This design was run with a modified .lib file in place of the original IHP SG13G2 PDK's. Gate delays, capacitances and power were changed (see the excerpt below), so these are not the results of the original IHP SG13G2. The PDK's .lef, .gds and wire RC files are unchanged.

$ cat src/rtl/alu_cmd_sequencer.sv
// Issue stage for the 8-bit ALU: buffers commands in a FIFO, issues one at a time,
// waits out the ALU latency and returns each captured result with its tag.
module alu_cmd_sequencer #(
    parameter int DEPTH   = 4,
    parameter int TAG_W   = 2,
    parameter int ALU_LAT = 1
) (
    input  logic             i_clk,
    input  logic             i_rst_n,
    input  logic             i_cmd_valid,
    output logic             o_cmd_ready,
    input  logic [7:0]       i_cmd_a,
    input  logic [7:0]       i_cmd_b,
    input  logic [3:0]       i_cmd_sel,
    input  logic [TAG_W-1:0] i_cmd_tag,
    output logic             o_cmd_err,
    output logic [7:0]       o_alu_a,
    output logic [7:0]       o_alu_b,
    output logic [3:0]       o_alu_sel,
    input  logic [7:0]       i_alu_out,
    input  logic             i_alu_zero,
    output logic             o_res_valid,
    input  logic             i_res_ready,
    output logic [7:0]       o_res_data,
    output logic             o_res_zero,
    output logic [TAG_W-1:0] o_res_tag,
    output logic             o_busy
);

    localparam int         PTR_W    = $clog2(DEPTH);
    localparam int         CNT_W    = PTR_W + 1;
    localparam int         WCNT_W   = (ALU_LAT > 1) ? $clog2(ALU_LAT) : 1;
    localparam logic [3:0] SEL_HOLD = 4'b1111;

    typedef enum logic [1:0] {
        S_IDLE,
        S_ISSUE,
        S_WAIT,
        S_HOLD
    } state_t;

    typedef struct packed {
        logic [7:0]       a;
        logic [7:0]       b;
        logic [3:0]       sel;
        logic [TAG_W-1:0] tag;
    } entry_t;

    entry_t            r_mem [DEPTH];
    logic [PTR_W-1:0]  r_wr_ptr;
    logic [PTR_W-1:0]  r_rd_ptr;
    logic [CNT_W-1:0]  r_count;
    state_t            r_state;
    state_t            w_state_next;
    logic [WCNT_W-1:0] r_wait_cnt;
    logic              r_cmd_err;
    logic [7:0]        r_alu_a;
    logic [7:0]        r_alu_b;
    logic [3:0]        r_alu_sel;
    logic [TAG_W-1:0]  r_tag;
    logic              r_res_valid;
    logic [7:0]        r_res_data;
    logic              r_res_zero;
    logic [TAG_W-1:0]  r_res_tag;

    logic   w_legal;
    logic   w_cmd_hs;
    logic   w_push;
    logic   w_pop;
    logic   w_capture;
    logic   w_res_accept;
    entry_t w_head;
    entry_t w_wr_entry;

    assign o_cmd_ready = (r_count != CNT_W'(DEPTH));
    assign w_legal     = (i_cmd_sel == 4'b0000) || (i_cmd_sel == 4'b0001) ||
                         (i_cmd_sel == 4'b0010) || (i_cmd_sel == 4'b0110);
    assign w_cmd_hs    = i_cmd_valid && o_cmd_ready;
    assign w_push      = w_cmd_hs && w_legal;
    assign w_head      = r_mem[r_rd_ptr];
    assign w_wr_entry  = {i_cmd_a, i_cmd_b, i_cmd_sel, i_cmd_tag};

    // Storage is never reset: only entries between the pointers are ever read.
    always_ff @(posedge i_clk) begin
        if (w_push) begin
            r_mem[r_wr_ptr] <= w_wr_entry;
        end
    end

    always_ff @(posedge i_clk or negedge i_rst_n) begin
        if (!i_rst_n) begin
            r_wr_ptr  <= '0;
            r_rd_ptr  <= '0;
            r_count   <= '0;
            r_cmd_err <= 1'b0;
        end else begin
            r_cmd_err <= w_cmd_hs && !w_legal;
            if (w_push) begin
                r_wr_ptr <= r_wr_ptr + PTR_W'(1);
            end
            if (w_pop) begin
                r_rd_ptr <= r_rd_ptr + PTR_W'(1);
            end
            case ({w_push, w_pop})
                2'b10:   r_count <= r_count + CNT_W'(1);
                2'b01:   r_count <= r_count - CNT_W'(1);
                default: r_count <= r_count;
            endcase
        end
    end

    always_ff @(posedge i_clk or negedge i_rst_n) begin
        if (!i_rst_n) begin
            r_state <= S_IDLE;
        end else begin
            r_state <= w_state_next;
        end
    end

    always_comb begin
        w_state_next = r_state;
        w_pop        = 1'b0;
        w_capture    = 1'b0;
        w_res_accept = 1'b0;
        case (r_state)
            S_IDLE: begin
                if (r_count != '0) begin
                    w_pop        = 1'b1;
                    w_state_next = S_ISSUE;
                end
            end
            S_ISSUE: begin
                w_state_next = S_WAIT;
            end
            S_WAIT: begin
                if (r_wait_cnt == '0) begin
                    w_capture    = 1'b1;
                    w_state_next = S_HOLD;
                end
            end
            S_HOLD: begin
                if (i_res_ready) begin
                    w_res_accept = 1'b1;
                    w_state_next = S_IDLE;
                end
            end
            default: begin
                w_state_next = S_IDLE;
            end
        endcase
    end

    // The ALU samples the operands on the ISSUE edge; the counter covers its latency.
    always_ff @(posedge i_clk or negedge i_rst_n) begin
        if (!i_rst_n) begin
            r_wait_cnt  <= '0;
            r_alu_a     <= '0;
            r_alu_b     <= '0;
            r_alu_sel   <= SEL_HOLD;
            r_tag       <= '0;
            r_res_valid <= 1'b0;
            r_res_data  <= '0;
            r_res_zero  <= 1'b0;
            r_res_tag   <= '0;
        end else begin
            if (r_state == S_ISSUE) begin
                r_wait_cnt <= WCNT_W'(ALU_LAT - 1);
            end else if (r_state == S_WAIT && r_wait_cnt != '0) begin
                r_wait_cnt <= r_wait_cnt - WCNT_W'(1);
            end
            if (w_pop) begin
                r_alu_a   <= w_head.a;
                r_alu_b   <= w_head.b;
                r_alu_sel <= w_head.sel;
                r_tag     <= w_head.tag;
            end else if (w_capture) begin
                r_alu_sel <= SEL_HOLD;
            end
            if (w_capture) begin
                r_res_valid <= 1'b1;
                r_res_data  <= i_alu_out;
                r_res_zero  <= i_alu_zero;
                r_res_tag   <= r_tag;
            end else if (w_res_accept) begin
                r_res_valid <= 1'b0;
            end
        end
    end

    assign o_cmd_err   = r_cmd_err;
    assign o_alu_a     = r_alu_a;
    assign o_alu_b     = r_alu_b;
    assign o_alu_sel   = r_alu_sel;
    assign o_res_valid = r_res_valid;
    assign o_res_data  = r_res_data;
    assign o_res_zero  = r_res_zero;
    assign o_res_tag   = r_res_tag;
    assign o_busy      = (r_state != S_IDLE) || (r_count != '0);

endmodule

$ cat config.mk
export PLATFORM = ihp-sg13g2
export DESIGN_NAME = alu_cmd_sequencer
export DESIGN_NICKNAME = d
export VERILOG_FILES = /design/src/rtl/alu_cmd_sequencer.sv
export SDC_FILE = /design/constraint.sdc
export NUM_CORES = 1
export LEC_CHECK = 0
export ABC_AREA = 1
export BUFFER_PORTS_ARGS = -buffer_cell sg13g2_buf_2
export CELL_PAD_IN_SITES_DETAIL_PLACEMENT = 1
export CELL_PAD_IN_SITES_GLOBAL_PLACEMENT = 1
export CORE_UTILIZATION = 30
export DETAILED_ROUTE_END_ITERATION = 6
export LIB_FILES = /design/modified/sg13g2_stdcell_typ_1p20V_25C.lib
export MAX_ROUTING_LAYER = Metal4
export PLACE_DENSITY = 0.56
export SYNTH_ARGS = -nofsm -noshare
export SYNTH_HDL_FRONTEND = slang
export SYNTH_SLANG_ARGS = --single-unit
$ cat constraint.sdc
create_clock -name i_clk -period 2.1 [get_ports i_clk]
set_clock_uncertainty 0.05 [all_clocks]
set_input_delay 0.105 -clock i_clk [delete_from_list [all_inputs] [get_ports i_clk]]
set_output_delay 0.105 -clock i_clk [all_outputs]
set_load 0.05 [all_outputs]
$ cat ihp-sg13g2_excerpts/config.mk
# From ihp-sg13g2/config.mk (excerpt)
# The design's config.mk overrides what is set with ?=.
export DONT_USE_CELLS += \
sg13g2_lgcp_1 \
sg13g2_sighold \
sg13g2_slgcp_1 \
sg13g2_dfrbp_2
export IO_PLACER_V ?= Metal2
export IO_PLACER_H ?= Metal3
export CORE_MARGIN ?= 17.5
export PLACE_DENSITY ?= 0.65
export MIN_ROUTING_LAYER    ?= Metal2
export MAX_ROUTING_LAYER    ?= Metal5
$ cat ihp-sg13g2_excerpts/tech.lef
# From ihp-sg13g2/lef/sg13g2_tech.lef (excerpt)
LAYER Metal1
  TYPE ROUTING ;
  DIRECTION HORIZONTAL ;
  PITCH 0.42 ;
  WIDTH 0.16 ;
END Metal1
LAYER Metal2
  TYPE ROUTING ;
  DIRECTION VERTICAL ;
  PITCH 0.48 ;
  WIDTH 0.20 ;
END Metal2
LAYER Metal3
  TYPE ROUTING ;
  DIRECTION HORIZONTAL ;
  PITCH 0.42 ;
  WIDTH 0.20 ;
END Metal3
LAYER Metal4
  TYPE ROUTING ;
  DIRECTION VERTICAL ;
  PITCH 0.48 ;
  WIDTH 0.20 ;
END Metal4
LAYER Metal5
  TYPE ROUTING ;
  DIRECTION HORIZONTAL ;
  PITCH 0.42 ;
  WIDTH 0.20 ;
END Metal5
# From ihp-sg13g2/lef/sg13g2_stdcell.lef (excerpt)
SITE CoreSite
  CLASS CORE ;
  SIZE 0.48 BY 3.78 ;
END CoreSite
$ cat ihp-sg13g2_excerpts/setRC.tcl
# From ihp-sg13g2/setRC.tcl (excerpt)
# kohm/um and pF/um, for estimates until the routed wires are extracted.
set_layer_rc -layer Metal2 -resistance 2.53519E-03 -capacitance 1.69121E-04
set_layer_rc -layer Metal3 -resistance 1.54329E-03 -capacitance 1.82832E-04
set_layer_rc -layer Metal4 -resistance 6.31424E-04 -capacitance 1.66454E-04
set_layer_rc -layer Metal5 -resistance 6.84051E-04 -capacitance 8.57431E-05
set_wire_rc -signal -resistance 2.07259E-03 -capacitance 1.73072E-04
set_wire_rc -clock -resistance 2.48603E-03 -capacitance 1.44812E-04
$ cat ihp-sg13g2_excerpts/modified/cells.lib
/* Modified .lib (not the original IHP SG13G2 values) */
/* An excerpt, not the whole library; the values are the modified ones that the flow read. It holds,
   for a selection of cell families, the type with the most total area after synthesis of run 1.
   Some cells of the worst setup path after synthesis of run 1 are included. Delay tables are given
   for some arcs of that path, cut to the rows and columns near its slews and loads. Further tables
   are examples, with their first few index points only. Everything else is left out. */
/* /design/modified/sg13g2_stdcell_typ_1p20V_25C.lib (modified) */
library (sg13g2_stdcell_typ_1p20V_25C) {
  delay_model : table_lookup;
  capacitive_load_unit (1,pf);
  leakage_power_unit : "1pW";
  time_unit : "1ns";
  voltage_unit : "1V";
  nom_voltage : 1.2;
  power_lut_template (POWER_7x7ds1) {
    variable_1 : input_transition_time;
    variable_2 : total_output_net_capacitance;
  }
  lu_table_template (TIMING_DELAY_7x7ds1) {
    variable_1 : input_net_transition;
    variable_2 : total_output_net_capacitance;
  }
  power_lut_template (passive_POWER_7x1ds1) {
    variable_1 : input_transition_time;
  }
  cell (sg13g2_a21oi_2) {
    area : 14.5152;
    cell_leakage_power : 125.92;
    pin (Y) {
      direction : "output";
      function : "!((A1*A2)+B1)";
      timing () {
        related_pin : "A1";
        timing_sense : negative_unate;
        timing_type : combinational;
        cell_rise (TIMING_DELAY_7x7ds1) {
          index_1 ("0.0186, 0.0966, 0.174");
          index_2 ("0.001, 0.0468, 0.078");
          values ( \
            "0.0661683, 0.276706, 0.416953", \
            "0.104312, 0.326884, 0.467844", \
            "0.124371, 0.368933, 0.511666" \
          );
        }
      }
      internal_power () {
        related_pin : "B1";
        rise_power (POWER_7x7ds1) {
          index_1 ("0.0186, 0.0966");
          index_2 ("0.001, 0.0468");
          values ( \
            "0.00651573, 0.0080147", \
            "0.00649558, 0.00736634" \
          );
        }
      }
    }
    pin (A1) {
      direction : "input";
      capacitance : 0.00499921;
    }
    pin (A2) {
      direction : "input";
      capacitance : 0.00522904;
    }
    pin (B1) {
      direction : "input";
      capacitance : 0.00485049;
    }
  }
  cell (sg13g2_and2_2) {
    area : 10.8864;
    cell_leakage_power : 210.32;
    pin (X) {
      direction : "output";
      function : "(A*B)";
      timing () {
        related_pin : "A";
        timing_sense : positive_unate;
        timing_type : combinational;
        cell_rise (TIMING_DELAY_7x7ds1) {
          index_1 ("0.0186, 0.0966");
          index_2 ("0.001, 0.0468, 0.078");
          values ( \
            "0.0993176, 0.193487, 0.246738", \
            "0.143315, 0.238503, 0.291753" \
          );
        }
      }
    }
    pin (A) {
      direction : "input";
      capacitance : 0.00297021;
    }
    pin (B) {
      direction : "input";
      capacitance : 0.00298727;
    }
  }
  cell (sg13g2_buf_16) {
    area : 45.36;
    cell_leakage_power : 1233;
    pin (X) {
      direction : "output";
      function : "A";
      timing () {
        related_pin : "A";
        timing_sense : positive_unate;
        timing_type : combinational;
        cell_rise (TIMING_DELAY_7x7ds1) {
          index_1 ("0.0186, 0.0966, 0.174");
          index_2 ("0.001, 0.3744, 0.624");
          values ( \
            "0.100745, 0.233896, 0.313205", \
            "0.168498, 0.303797, 0.382939", \
            "0.212447, 0.351374, 0.430166" \
          );
        }
      }
    }
    pin (A) {
      direction : "input";
      capacitance : 0.0180729;
    }
  }
  cell (sg13g2_dfrbpq_1) {
    area : 48.9888;
    cell_leakage_power : 382.887;
    pin (Q) {
      direction : "output";
      function : "IQ";
      timing () {
        related_pin : "CLK";
        timing_sense : non_unate;
        timing_type : rising_edge;
        cell_fall (TIMING_DELAY_7x7ds1) {
          index_1 ("0.0186, 0.0966, 0.174");
          index_2 ("0.001, 0.0234");
          values ( \
            "0.300856, 0.40778", \
            "0.374193, 0.481363", \
            "0.423495, 0.530609" \
          );
        }
      }
    }
    pin (CLK) {
      direction : "input";
      capacitance : 0.00268659;
      internal_power () {
        rise_power (passive_POWER_7x1ds1) {
          index_1 ("0.0186, 0.0966, 0.174");
          values ( \
            "0.013698, 0.013219, 0.0132518" \
          );
        }
      }
    }
    pin (D) {
      direction : "input";
      capacitance : 0.00137703;
    }
    pin (RESET_B) {
      direction : "input";
      capacitance : 0.00493406;
    }
    ff (IQ,IQN) {
      clear : "RESET_B'";
      clocked_on : "CLK";
      next_state : "D";
    }
  }
  cell (sg13g2_inv_1) {
    area : 5.4432;
    cell_leakage_power : 52.2927;
    pin (Y) {
      direction : "output";
      function : "!(A)";
      timing () {
        related_pin : "A";
        timing_sense : negative_unate;
        timing_type : combinational;
        cell_rise (TIMING_DELAY_7x7ds1) {
          index_1 ("0.0186, 0.0966, 0.174");
          index_2 ("0.001, 0.0234, 0.039");
          values ( \
            "0.0273511, 0.112913, 0.170422", \
            "0.0529784, 0.169414, 0.229215", \
            "0.0657809, 0.21417, 0.280945" \
          );
        }
      }
    }
    pin (A) {
      direction : "input";
      capacitance : 0.00335492;
    }
  }
  cell (sg13g2_mux2_1) {
    area : 18.144;
    cell_leakage_power : 128.096;
    pin (X) {
      direction : "output";
      function : "(!S*A0)+(S*A1)";
      timing () {
        related_pin : "A0";
        timing_sense : positive_unate;
        timing_type : combinational;
        cell_rise (TIMING_DELAY_7x7ds1) {
          index_1 ("0.0186, 0.0966");
          index_2 ("0.001, 0.0234");
          values ( \
            "0.099536, 0.188509", \
            "0.144279, 0.233672" \
          );
        }
      }
    }
    pin (A0) {
      direction : "input";
      capacitance : 0.00266933;
    }
    pin (A1) {
      direction : "input";
      capacitance : 0.00276923;
    }
    pin (S) {
      direction : "input";
      capacitance : 0.0048483;
    }
  }
  cell (sg13g2_nand2_1) {
    area : 7.2576;
    cell_leakage_power : 38.9979;
    pin (Y) {
      direction : "output";
      function : "!(A*B)";
      timing () {
        related_pin : "A";
        timing_sense : negative_unate;
        timing_type : combinational;
        cell_fall (TIMING_DELAY_7x7ds1) {
          index_1 ("0.0186, 0.0966, 0.174");
          index_2 ("0.0234, 0.039, 0.0648");
          values ( \
            "0.223456, 0.338189, 0.527634", \
            "0.298078, 0.414319, 0.604051", \
            "0.362156, 0.486342, 0.679336" \
          );
        }
      }
    }
    pin (A) {
      direction : "input";
      capacitance : 0.00253962;
    }
    pin (B) {
      direction : "input";
      capacitance : 0.00262075;
    }
  }
  cell (sg13g2_nand2_2) {
    area : 10.8864;
    pin (Y) {
      direction : "output";
      function : "!(A*B)";
      timing () {
        related_pin : "A";
        timing_sense : negative_unate;
        timing_type : combinational;
        cell_rise (TIMING_DELAY_7x7ds1) {
          index_1 ("0.3294, 0.6408");
          index_2 ("0.001, 0.0468, 0.078");
          values ( \
            "0.105581, 0.387628, 0.50143", \
            "0.126077, 0.523697, 0.677281" \
          );
        }
      }
    }
    pin (A) {
      direction : "input";
      capacitance : 0.00492063;
    }
    pin (B) {
      direction : "input";
      capacitance : 0.00502755;
    }
  }
  cell (sg13g2_nor2_1) {
    area : 7.2576;
    pin (Y) {
      direction : "output";
      function : "!(A+B)";
      timing () {
        related_pin : "A";
        timing_sense : negative_unate;
        timing_type : combinational;
        cell_fall (TIMING_DELAY_7x7ds1) {
          index_1 ("0.0966, 0.174, 0.3294, 0.6408");
          index_2 ("0.001, 0.0234");
          values ( \
            "0.0776694, 0.186103", \
            "0.100434, 0.239554", \
            "0.130903, 0.320195", \
            "0.172028, 0.43878" \
          );
        }
      }
      timing () {
        related_pin : "B";
        timing_sense : negative_unate;
        timing_type : combinational;
        cell_rise (TIMING_DELAY_7x7ds1) {
          index_1 ("0.0186, 0.0966");
          index_2 ("0.001, 0.0234");
          values ( \
            "0.05352, 0.253505", \
            "0.0880606, 0.306814" \
          );
        }
      }
    }
    pin (A) {
      direction : "input";
      capacitance : 0.00270621;
    }
    pin (B) {
      direction : "input";
      capacitance : 0.00259796;
    }
  }
  cell (sg13g2_nor2_2) {
    area : 10.8864;
    cell_leakage_power : 121.079;
    pin (Y) {
      direction : "output";
      function : "!(A+B)";
      timing () {
        related_pin : "A";
        timing_sense : negative_unate;
        timing_type : combinational;
        cell_rise (TIMING_DELAY_7x7ds1) {
          index_1 ("0.0186, 0.0966, 0.174");
          index_2 ("0.001, 0.0234, 0.039");
          values ( \
            "0.0594858, 0.160367, 0.228856", \
            "0.0947194, 0.206716, 0.276407", \
            "0.112632, 0.242702, 0.316458" \
          );
        }
      }
      internal_power () {
        related_pin : "B";
        rise_power (POWER_7x7ds1) {
          index_1 ("0.0186, 0.0966");
          index_2 ("0.001, 0.0234, 0.039");
          values ( \
            "0.00542931, 0.00646197, 0.00658864", \
            "0.00536763, 0.00573536, 0.00587934" \
          );
        }
      }
    }
    pin (A) {
      direction : "input";
      capacitance : 0.00516495;
    }
    pin (B) {
      direction : "input";
      capacitance : 0.00498784;
    }
  }
  cell (sg13g2_nor3_1) {
    area : 9.072;
    pin (Y) {
      direction : "output";
      function : "!(A+B+C)";
      timing () {
        related_pin : "C";
        timing_sense : negative_unate;
        timing_type : combinational;
        cell_rise (TIMING_DELAY_7x7ds1) {
          index_1 ("0.0966, 0.174");
          index_2 ("0.001, 0.0234");
          values ( \
            "0.120691, 0.430833", \
            "0.145561, 0.476627" \
          );
        }
      }
    }
    pin (A) {
      direction : "input";
      capacitance : 0.00267977;
    }
    pin (B) {
      direction : "input";
      capacitance : 0.00268981;
    }
    pin (C) {
      direction : "input";
      capacitance : 0.0025799;
    }
  }
  cell (sg13g2_o21ai_1) {
    area : 9.072;
    cell_leakage_power : 83.5824;
    pin (Y) {
      direction : "output";
      function : "!((A1+A2)*B1)";
      timing () {
        related_pin : "A1";
        timing_sense : negative_unate;
        timing_type : combinational;
        cell_rise (TIMING_DELAY_7x7ds1) {
          index_1 ("0.0186, 0.0966, 0.174");
          index_2 ("0.001, 0.0234");
          values ( \
            "0.100262, 0.33544", \
            "0.143022, 0.384048", \
            "0.170826, 0.425647" \
          );
        }
      }
    }
    pin (A1) {
      direction : "input";
      capacitance : 0.003911;
    }
    pin (A2) {
      direction : "input";
      capacitance : 0.0038751;
    }
    pin (B1) {
      direction : "input";
      capacitance : 0.00372317;
    }
  }
  cell (sg13g2_tiehi) {
    area : 7.2576;
    cell_leakage_power : 27.8717;
    pin (L_HI) {
      direction : "output";
      function : "1";
    }
  }
  cell (sg13g2_xnor2_1) {
    area : 14.5152;
    cell_leakage_power : 114.913;
    pin (Y) {
      direction : "output";
      function : "!(A^B)";
      timing () {
        related_pin : "A";
        timing_sense : non_unate;
        timing_type : combinational;
        cell_rise (TIMING_DELAY_7x7ds1) {
          index_1 ("0.0186, 0.0966");
          index_2 ("0.001, 0.0234, 0.039");
          values ( \
            "0.0962811, 0.329955, 0.489134", \
            "0.14503, 0.386892, 0.546716" \
          );
        }
      }
    }
    pin (A) {
      direction : "input";
      capacitance : 0.0053407;
    }
    pin (B) {
      direction : "input";
      capacitance : 0.00483389;
    }
  }
}
Results with the modified .lib:
## Use of the excerpt's cells after synthesis of run 1

Cells by type:

| cell | count | area of all instances (sq um) |
|---|---|---|
| dfrbpq_1 | 133 | 6515.5 |
| a21oi_2 | 73 | 1059.6 |
| nor2_2 | 75 | 816.5 |
| buf_16 | 14 | 635.0 |
| o21ai_1 | 67 | 607.8 |
| mux2_1 | 25 | 453.6 |
| inv_1 | 61 | 332.0 |
| nor2_1 | 43 | 312.1 |
| xnor2_1 | 5 | 72.6 |
| nand2_1 | 9 | 65.3 |
| nand2_2 | 3 | 32.7 |
| nor3_1 | 2 | 18.1 |
| and2_2 | 1 | 10.9 |
| tiehi | 1 | 7.3 |
| types not in the excerpt (14) | 91 | 977.9 |
| all cells | 603 | 11916.9 |

## Worst setup path after synthesis of run 1, arc by arc

Ideal clock, no wire load.

| start of the path | value |
|---|---|
| path kind | flip-flop to flip-flop |
| launch clock arrival | 0.0000 ns |

Arcs:

| cell | pins | transitions | slew at the input (ns) | fanout | output load (pF) | arc delay (ns) |
|---|---|---|---|---|---|---|
| dfrbpq_1 | CLK to Q | rise to fall | 0.0000 | 3 | 0.0130 | 0.3407 |
| nor2_2 | A to Y | fall to rise | 0.0954 | 4 | 0.0168 | 0.1733 |
| nand2_1 | A to Y | rise to fall | 0.1418 | 2 | 0.0548 | 0.5741 |
| nand2_2 | A to Y | fall to rise | 0.5710 | 2 | 0.0053 | 0.1567 |
| nor2_1 | B to Y | rise to fall | 0.1706 | 4 | 0.0135 | 0.1648 |
| nor3_1 | C to Y | fall to rise | 0.1168 | 2 | 0.0054 | 0.1886 |
| nor2_1 | A to Y | rise to fall | 0.1801 | 1 | 0.0025 | 0.1113 |
| nor2_1 | B to Y | fall to rise | 0.0724 | 1 | 0.0027 | 0.0932 |
| nor2_1 | B to Y | rise to fall | 0.0778 | 1 | 0.0014 | 0.0593 |

| at the end point | value |
|---|---|
| arrival time | 1.8621 ns |
| required time | 1.7973 ns |
| slack | -0.0648 ns |

Results with the modified .lib:
==> results of run 1 <==
cell usage in the layout, fill, tap and decap left out:
cell type,count
nor3_1,2
dfrbpq_2,1
inv_4,2
inv_2,3
nor2_1,28
tiehi,88
buf_2,88
a21o_1,1
nand3_1,6
o21ai_1,67
nand2_2,5
a22oi_1,2
and2_1,1
dfrbpq_1,132
nor3_2,6
dlygate4sd3_1,35
buf_8,59
inv_1,60
nand3b_1,1
nand2_1,7
nor2b_1,3
xnor2_1,5
a21oi_1,31
a21oi_2,85
and2_2,1
buf_4,3
buf_16,35
buf_1,42
nor2_2,90
mux2_1,25
kinds of logic (layout without fill, tap and decap cells):
family                    after synthesis  after routing
AOI/OAI and AO/OA                     186            186
xor gates and xnor gates                5              5
buffers and inverters                 103            327
DFF                                   133            133
muxes                                  25             25
other                                   1             88
and+or+nand+nor                       150            150
cells in the mapped netlist, drive strengths merged:
| master | n | share of area |
|---|---|---|
| a21o | 1 | 0.0011 |
| a21oi | 116 | 0.12 |
| a22oi | 2 | 0.0018 |
| and2 | 2 | 0.0017 |
| buf | 38 | 0.080 |
| dfrbpq | 133 | 0.55 |
| inv | 65 | 0.031 |
| mux2 | 25 | 0.038 |
| nand2 | 12 | 0.0082 |
| nand3 | 6 | 0.0046 |
| nand3b | 1 | 0.0011 |
| nor2 | 118 | 0.095 |
| nor2b | 3 | 0.0023 |
| nor3 | 8 | 0.0097 |
| o21ai | 67 | 0.051 |
| tiehi | 1 | 0.00061 |
| xnor2 | 5 | 0.0061 |
sequential cells by signal (all words and copies together) (netlist names):
signal and count:
o_res_data 8, r_count 3, o_alu_b 8, r_rd_ptr 2
r_wait_cnt 1, o_alu_a 8, r_tag 2, o_res_valid 1
o_res_zero 1, r_state 2, o_cmd_err 1, o_res_tag 2
o_alu_sel 4, r_mem 88, r_wr_ptr 2
worst max-delay path, stage by stage, from the launching register on:
cell and delay, ps:
dfrbpq_2 380, nor2_2 80, a21oi_2 110, nand2_2 240
nor3_2 350, buf_8 360, buf_16 210, nor2_2 60
a21oi_2 100
area by class of cell:
class,count,area share
inverter,65,0.0225
clock buffer,54,0.0943
tie,88,0.0389
timing repair buffer,208,0.192
multi-input combinational,366,0.256
sequential,133,0.397
worst paths after layout:
path                       slack (ps)         start      endpoint  cells after the start
setup / recovery                  -90    r_count[0]  r_mem[0][18]                      8
hold / removal                     60  i_cmd_sel[1]   r_wr_ptr[0]                      5
setup reg to reg                  -90    r_count[0]  r_mem[0][18]                      8
hold reg to reg                   490   r_mem[0][5]   r_mem[0][5]                      2
max in group asynchronous         780       i_rst_n    o_alu_b[4]                      4
min in group asynchronous         570       i_rst_n    r_count[0]                      2
power by group:
| part | internal [uW] | switching (uW) |
|---|---|---|
| Combinational | 1790 | 2010 |
| Clock | 2310 | 968 |
| Sequential | 6310 | 464 |
metrics by stage:
stage | setup WS, ps | area (um2) | cells | hold slack, ps
2_1_floorplan | 161 | 12600 | 690 | 227
5_1_grt | -285 | 16400 | 914 | 114
6_report | -92.9 | 16400 | 914 | 63.5
4_1_cts | -109 | 15900 | 901 | 39.6
3_3_place_gp | -89.6 | 13300 | 802 | 383
3_5_place_dp | -166 | 13300 | 802 | 380
repair_timing:
action | CTS | global route
hold buffers | 35 | 0
pin swaps | 7 | 6
endpoints found under the setup margin | 80 | 122
hold endpoints to repair | 105 | 0
gates resized for setup | 49 | 42
setup buffers | 10 | 13
per-layer routing:
| layer | GRT usage | wire, um | up-vias |
|---|---|---|---|
| Metal1 | - | - | 2639 |
| Metal2 | 0.141 | 13000 | 2152 |
| Metal3 | 0.0957 | 10200 | 18 |
| Metal4 | 0 | 98 | 0 |
| Metal5 | - | 0 | - |
==> impl_metrics.py, run 1 <==
metrics = {
    "routing": {
        "drt_iter0_markers": 165,
        "ant_nets": 0,
        "routedWlPerCell_um": 25.4,
        "num_vias": 4809,
        "drt-total-wl_mm": 23.2,
        "dr.pass1.iters": 4,
        "vias_per_cell": 5.26,
        "drc_errors": 0,
    },
    "clock_tree": {
        "clk_path_buf_depth": 3,
        "cts_buffers": 49,
        "htree_levels": 5,
        "path_clk_slew_ps": 50,
        "clkSinkCount": 133,
        "clock_latency_ps": 760,
        "cts_tree": "built",
        "cts-root-buf": "buf_8",
    },
    "final_layout": {
        "area_delta_synth_final_pct": 37.8,
        "drive_gt1_frac": 0.414,
        "regArea_um2": 6520,
        "fin_nets": 946,
        "fillerInstances": 2583,
        "n_antenna_cell": 0,
        "post-route-util": 0.421,
        "multi_input_area_um2": 4200,
    },
    "logic_synthesis": {
        "synth-compound-area-share": 0.176,
        "synthCells": 603,
        "ys_warn_count": 1,
        "synth-xor-area-share": 0.00609,
        "synth.distinct_cells": 28,
        "avgSynthCellArea_um2": 19.8,
        "yosysSeqAreaShare": 0.547,
        "synth-simple-area-share": 0.122,
        "syn-cell-area_um2": 11900,
        "yosys_register_bits": 133,
        "synth_comb_area_leader": "compound AO/OA/AOI/OAI gates",
        "synth.area.mux_share": 0.0381,
    },
    "timing": {
        "worst_pin_slew_ps": 447,
        "drv_slew": 0,
        "post-route-period-util": 1.04,
        "setup_violations": 77,
        "finalCriticalPeriod_ps": 2190,
        "clock.fmax_ghz": 0.456,
        "final_hold_viol_count": 0,
        "timing.slew.headroom": 0.822,
        "fin_ws_ps": -92.9,
        "grt_setup_unrepaired": "yes",
        "tns_ps": -3530,
        "drv_fanout": 1,
    },
    "floorplanning": {
        "die_h_um": 234,
        "taps": 0,
        "ios": 70,
        "die_area_um2": 54900,
        "core_area_um2": 39100,
        "initial_core_util": 0.305,
        "fp.dieW_um": 234,
        "num_rows": 52,
    },
    "global_routing": {
        "grt.total_usage": 0.0802,
        "gr-total-overflow": 0,
        "grt_pass1_wl_mm": 36.9,
        "antenna_found_initial": 0,
        "grt_pass1_vias": 5516,
        "grt_max_degree": 17,
    },
    "worst_setup_path": {
        "cp_data_arrival_time_ps": 2650,
        "crit_fanout": 8,
        "critPathKind": "flip-flop to flip-flop",
        "start_kind": "flip-flop",
        "cp.required_ps": 2550,
        "endpoint_kind": "flip-flop",
    },
    "placed_design": {
        "dpl.hpwl_mm": 17.0,
        "globalplace.congestion": 0.588,
        "io_buffer_count": 69,
    },
    "flow_run": {
        "cap_violations": 0,
    },
    "pwr": {
        "powerDensity_nw_per_um2": 843,
        "totalPowerFinal_uw": 13900,
        "leakagePower_uw": 0.800,
        "irDropWorstVdd_uv": 7690,
    },
    "status": {
        "status": "complete, but fails checks",
        "violations": "max-fanout violations, negative setup slack",
    },
    "hold_path": {
        "hold_path.class": "input port to flip-flop",
    },
}
No activity file was read; power rests on OpenSTA's default activity.
==> inputs of run 2 (changes only) <==
--- a/config.mk
+++ b/config.mk
@@ -13,7 +13,7 @@
 export DETAILED_ROUTE_END_ITERATION = 6
 export LIB_FILES = /design/modified/sg13g2_stdcell_typ_1p20V_25C.lib
 export MAX_ROUTING_LAYER = Metal4
-export PLACE_DENSITY = 0.56
+export PLACE_DENSITY_LB_ADDON = 0.25
 export SYNTH_ARGS = -nofsm -noshare
 export SYNTH_HDL_FRONTEND = slang
 export SYNTH_SLANG_ARGS = --single-unit
==> constraint.sdc (replaced) <==
create_clock -name i_clk -period 1.8 [get_ports i_clk]
set_clock_uncertainty 0.05 [all_clocks]
set_input_delay 0.09 -clock i_clk [delete_from_list [all_inputs] [get_ports i_clk]]
set_output_delay 0.09 -clock i_clk [all_outputs]
set_load 0.05 [all_outputs]
Results with the modified .lib:
==> run 2 against run 1 <==
Net effect:
- the flow still finishes with violations (max-fanout violations, negative setup slack)
- first-iteration DRC count down 24%
- register-to-register slack worse by 350 ps
- flip-flop and latch count unchanged
- clock power increased by 16%
- largest power group unchanged
==> impl_metrics.py, run 2 (synthesis results as in run 1) <==
metrics = {
    "clock_tree": {
        "clock_latency_ps": 770,
        "cts-root-buf": "buf_8",
        "clkSinkCount": 133,
        "clk_path_buf_depth": 3,
        "htree_levels": 5,
        "cts_tree": "built",
        "cts_buffers": 49,
        "path_clk_slew_ps": 50,
    },
    "final_layout": {
        "final_cell_mix": "dfrbpq_1, nor2_2, a21oi_2, tiehi, buf_2",
        "n_antenna_cell": 0,
        "fillerInstances": 2545,
        "mostFrequentLayoutCell": "dfrbpq_1",
        "multi_input_area_um2": 4250,
        "largest_reg_flops": 88,
        "regArea_um2": 6520,
        "top_register": "r_mem",
        "drive_gt1_frac": 0.429,
        "area_delta_synth_final_pct": 43.9,
        "fin_nets": 973,
    },
    "timing": {
        "timing.slew.headroom": 0.867,
        "grt_setup_unrepaired": "yes",
        "finalCriticalPeriod_ps": 2240,
        "fin_ws_ps": -442,
        "drv_slew": 0,
        "final_hold_viol_count": 0,
        "clock.fmax_ghz": 0.446,
        "timing.hold.ws_ps": 52.3,
        "worst_pin_slew_ps": 335,
        "drv_fanout": 1,
        "setup_violations": 121,
        "post-route-period-util": 1.25,
    },
    "floorplanning": {
        "initial_core_util": 0.305,
        "ios": 70,
        "die_h_um": 234,
        "num_rows": 52,
        "taps": 0,
        "core_area_um2": 39100,
        "fp.dieW_um": 234,
        "die_area_um2": 54900,
    },
    "routing": {
        "dr.pass1.iters": 4,
        "ant_nets": 0,
        "wl_metal2_mm": 13.4,
        "drc_errors": 0,
        "dr_wl_metal3_mm": 10.3,
        "drt_iter0_markers": 125,
        "routedWlPerCell_um": 25.3,
        "drt-total-wl_mm": 23.8,
        "wl_metal4_um": 87,
        "vias_per_cell": 5.17,
        "num_vias": 4867,
    },
    "worst_setup_path": {
        "critPathKind": "flip-flop to flip-flop",
        "endpoint_kind": "flip-flop",
        "rr_worst_depth": 9,
        "start_kind": "flip-flop",
        "critical-path-top-delay-family": "buffers and inverters",
        "regToRegEndpoint": "r_count[1]",
        "path_cells": "nor2_2 > buf_1 > inv_2 > o21ai_1 > buf_4 > nor2_2 > nor2_2 > nand2_2 > o21ai_1",
        "cp.required_ps": 2240,
        "rrSetupSlack_ps": -440,
        "crit_cells": 9,
        "crit_path_end": "r_count[1]",
        "path_buf_inv": 3,
        "cp_slowest_cell": "buf_4",
        "critPathMaxStageDelay_ps": 400,
        "critPathLaunch": "r_count[1]",
        "r2r-start": "r_count[1]",
        "cp_data_arrival_time_ps": 2680,
        "timing.critical_path.mode_cell": "nor2_2",
        "crit_fanout": 5,
    },
    "global_routing": {
        "antenna_found_initial": 0,
        "grt_max_degree": 17,
        "grt.total_usage": 0.0819,
        "grt_pass1_wl_mm": 37.9,
        "gr-total-overflow": 0,
        "grt_pass1_vias": 5633,
    },
    "placed_design": {
        "dpl.hpwl_mm": 17.4,
        "io_buffer_count": 69,
        "globalplace.congestion": 0.582,
    },
    "pwr": {
        "totalPowerFinal_uw": 16700,
        "leakagePower_uw": 0.794,
        "powerDensity_nw_per_um2": 973,
        "irDropWorstVdd_uv": 29200,
    },
    "hold_path": {
        "hold_path.class": "input port to flip-flop",
    },
    "flow_run": {
        "cap_violations": 0,
    },
    "status": {
        "status": "complete, but fails checks",
        "violations": "max-fanout violations, negative setup slack",
    },
}
run 2: changes by cell type in the layout (fill, tap and decap cells not counted), sizes merged:
cell	previous run	this run
dlygate4sd3	35	34
buf	227	256
run 2: per-layer routing:
metal	part of all wire	global-route usage
Metal4	0.0037	0.000477
Metal5	0	-
Metal3	0.43	0.0943
Metal2	0.56	0.148
run 2: per-stage QoR:
step	instances	utilization	cell area, um2	worst slack, ps	setup TNS, ps
6_report	942	0.439	17100	-442	-39660
5_1_grt	942	0.439	17100	-586	-56270
4_1_cts	936	0.433	16900	-452	-36380
3_5_place_dp	824	0.350	13700	-444	-33930
3_3_place_gp	824	0.350	13700	-338	-24470
2_1_floorplan	690	-	12700	-98.1	-6690
run 2: worst min path at each step:
stage / cells after the start / end / startpoint
3_3_place_gp: 2 / o_res_data[6] / i_alu_out[6]
2_1_floorplan: 2 / o_cmd_err / i_cmd_valid
6_report: 7 / r_count[0] / i_cmd_sel[3]
4_1_cts: 7 / r_count[0] / i_cmd_sel[3]
5_1_grt: 7 / r_count[0] / i_cmd_sel[3]
3_5_place_dp: 2 / o_res_data[0] / i_alu_out[0]
run 2: power breakdown:
| part | internal (uW) | total, uW | switching [uW] |
|---|---|---|---|
| Combinational | 2490 | 4950 | 2470 |
| Sequential | 7360 | 7930 | 565 |
| Clock | 2700 | 3810 | 1110 |
| Total | 12600 | 16700 | 4140 |
run 2: final cells by class:
cell class,count,share of cell area
Sequential cell,133,0.380
Tie cell,88,0.0372
Multi-Input combinational cell,366,0.248
Timing Repair Buffer,235,0.222
Clock buffer,55,0.0908
Inverter,65,0.0220
run 2: timing repair:
item,4_1_cts,5_1_grt
hold buffers,34,0
pin swaps,11,9
setup buffers,24,9
hold endpoints to repair,104,0
setup endpoints to repair,128,133
resized for setup,93,23
run 2: worst register-to-register path, stage delays in order, from the launching register on:
cell and delay (ps):
dfrbpq_2 370, nor2_2 150, buf_1 210, inv_2 70
o21ai_1 300, buf_4 400, nor2_2 90, nor2_2 130
nand2_2 110, o21ai_1 90
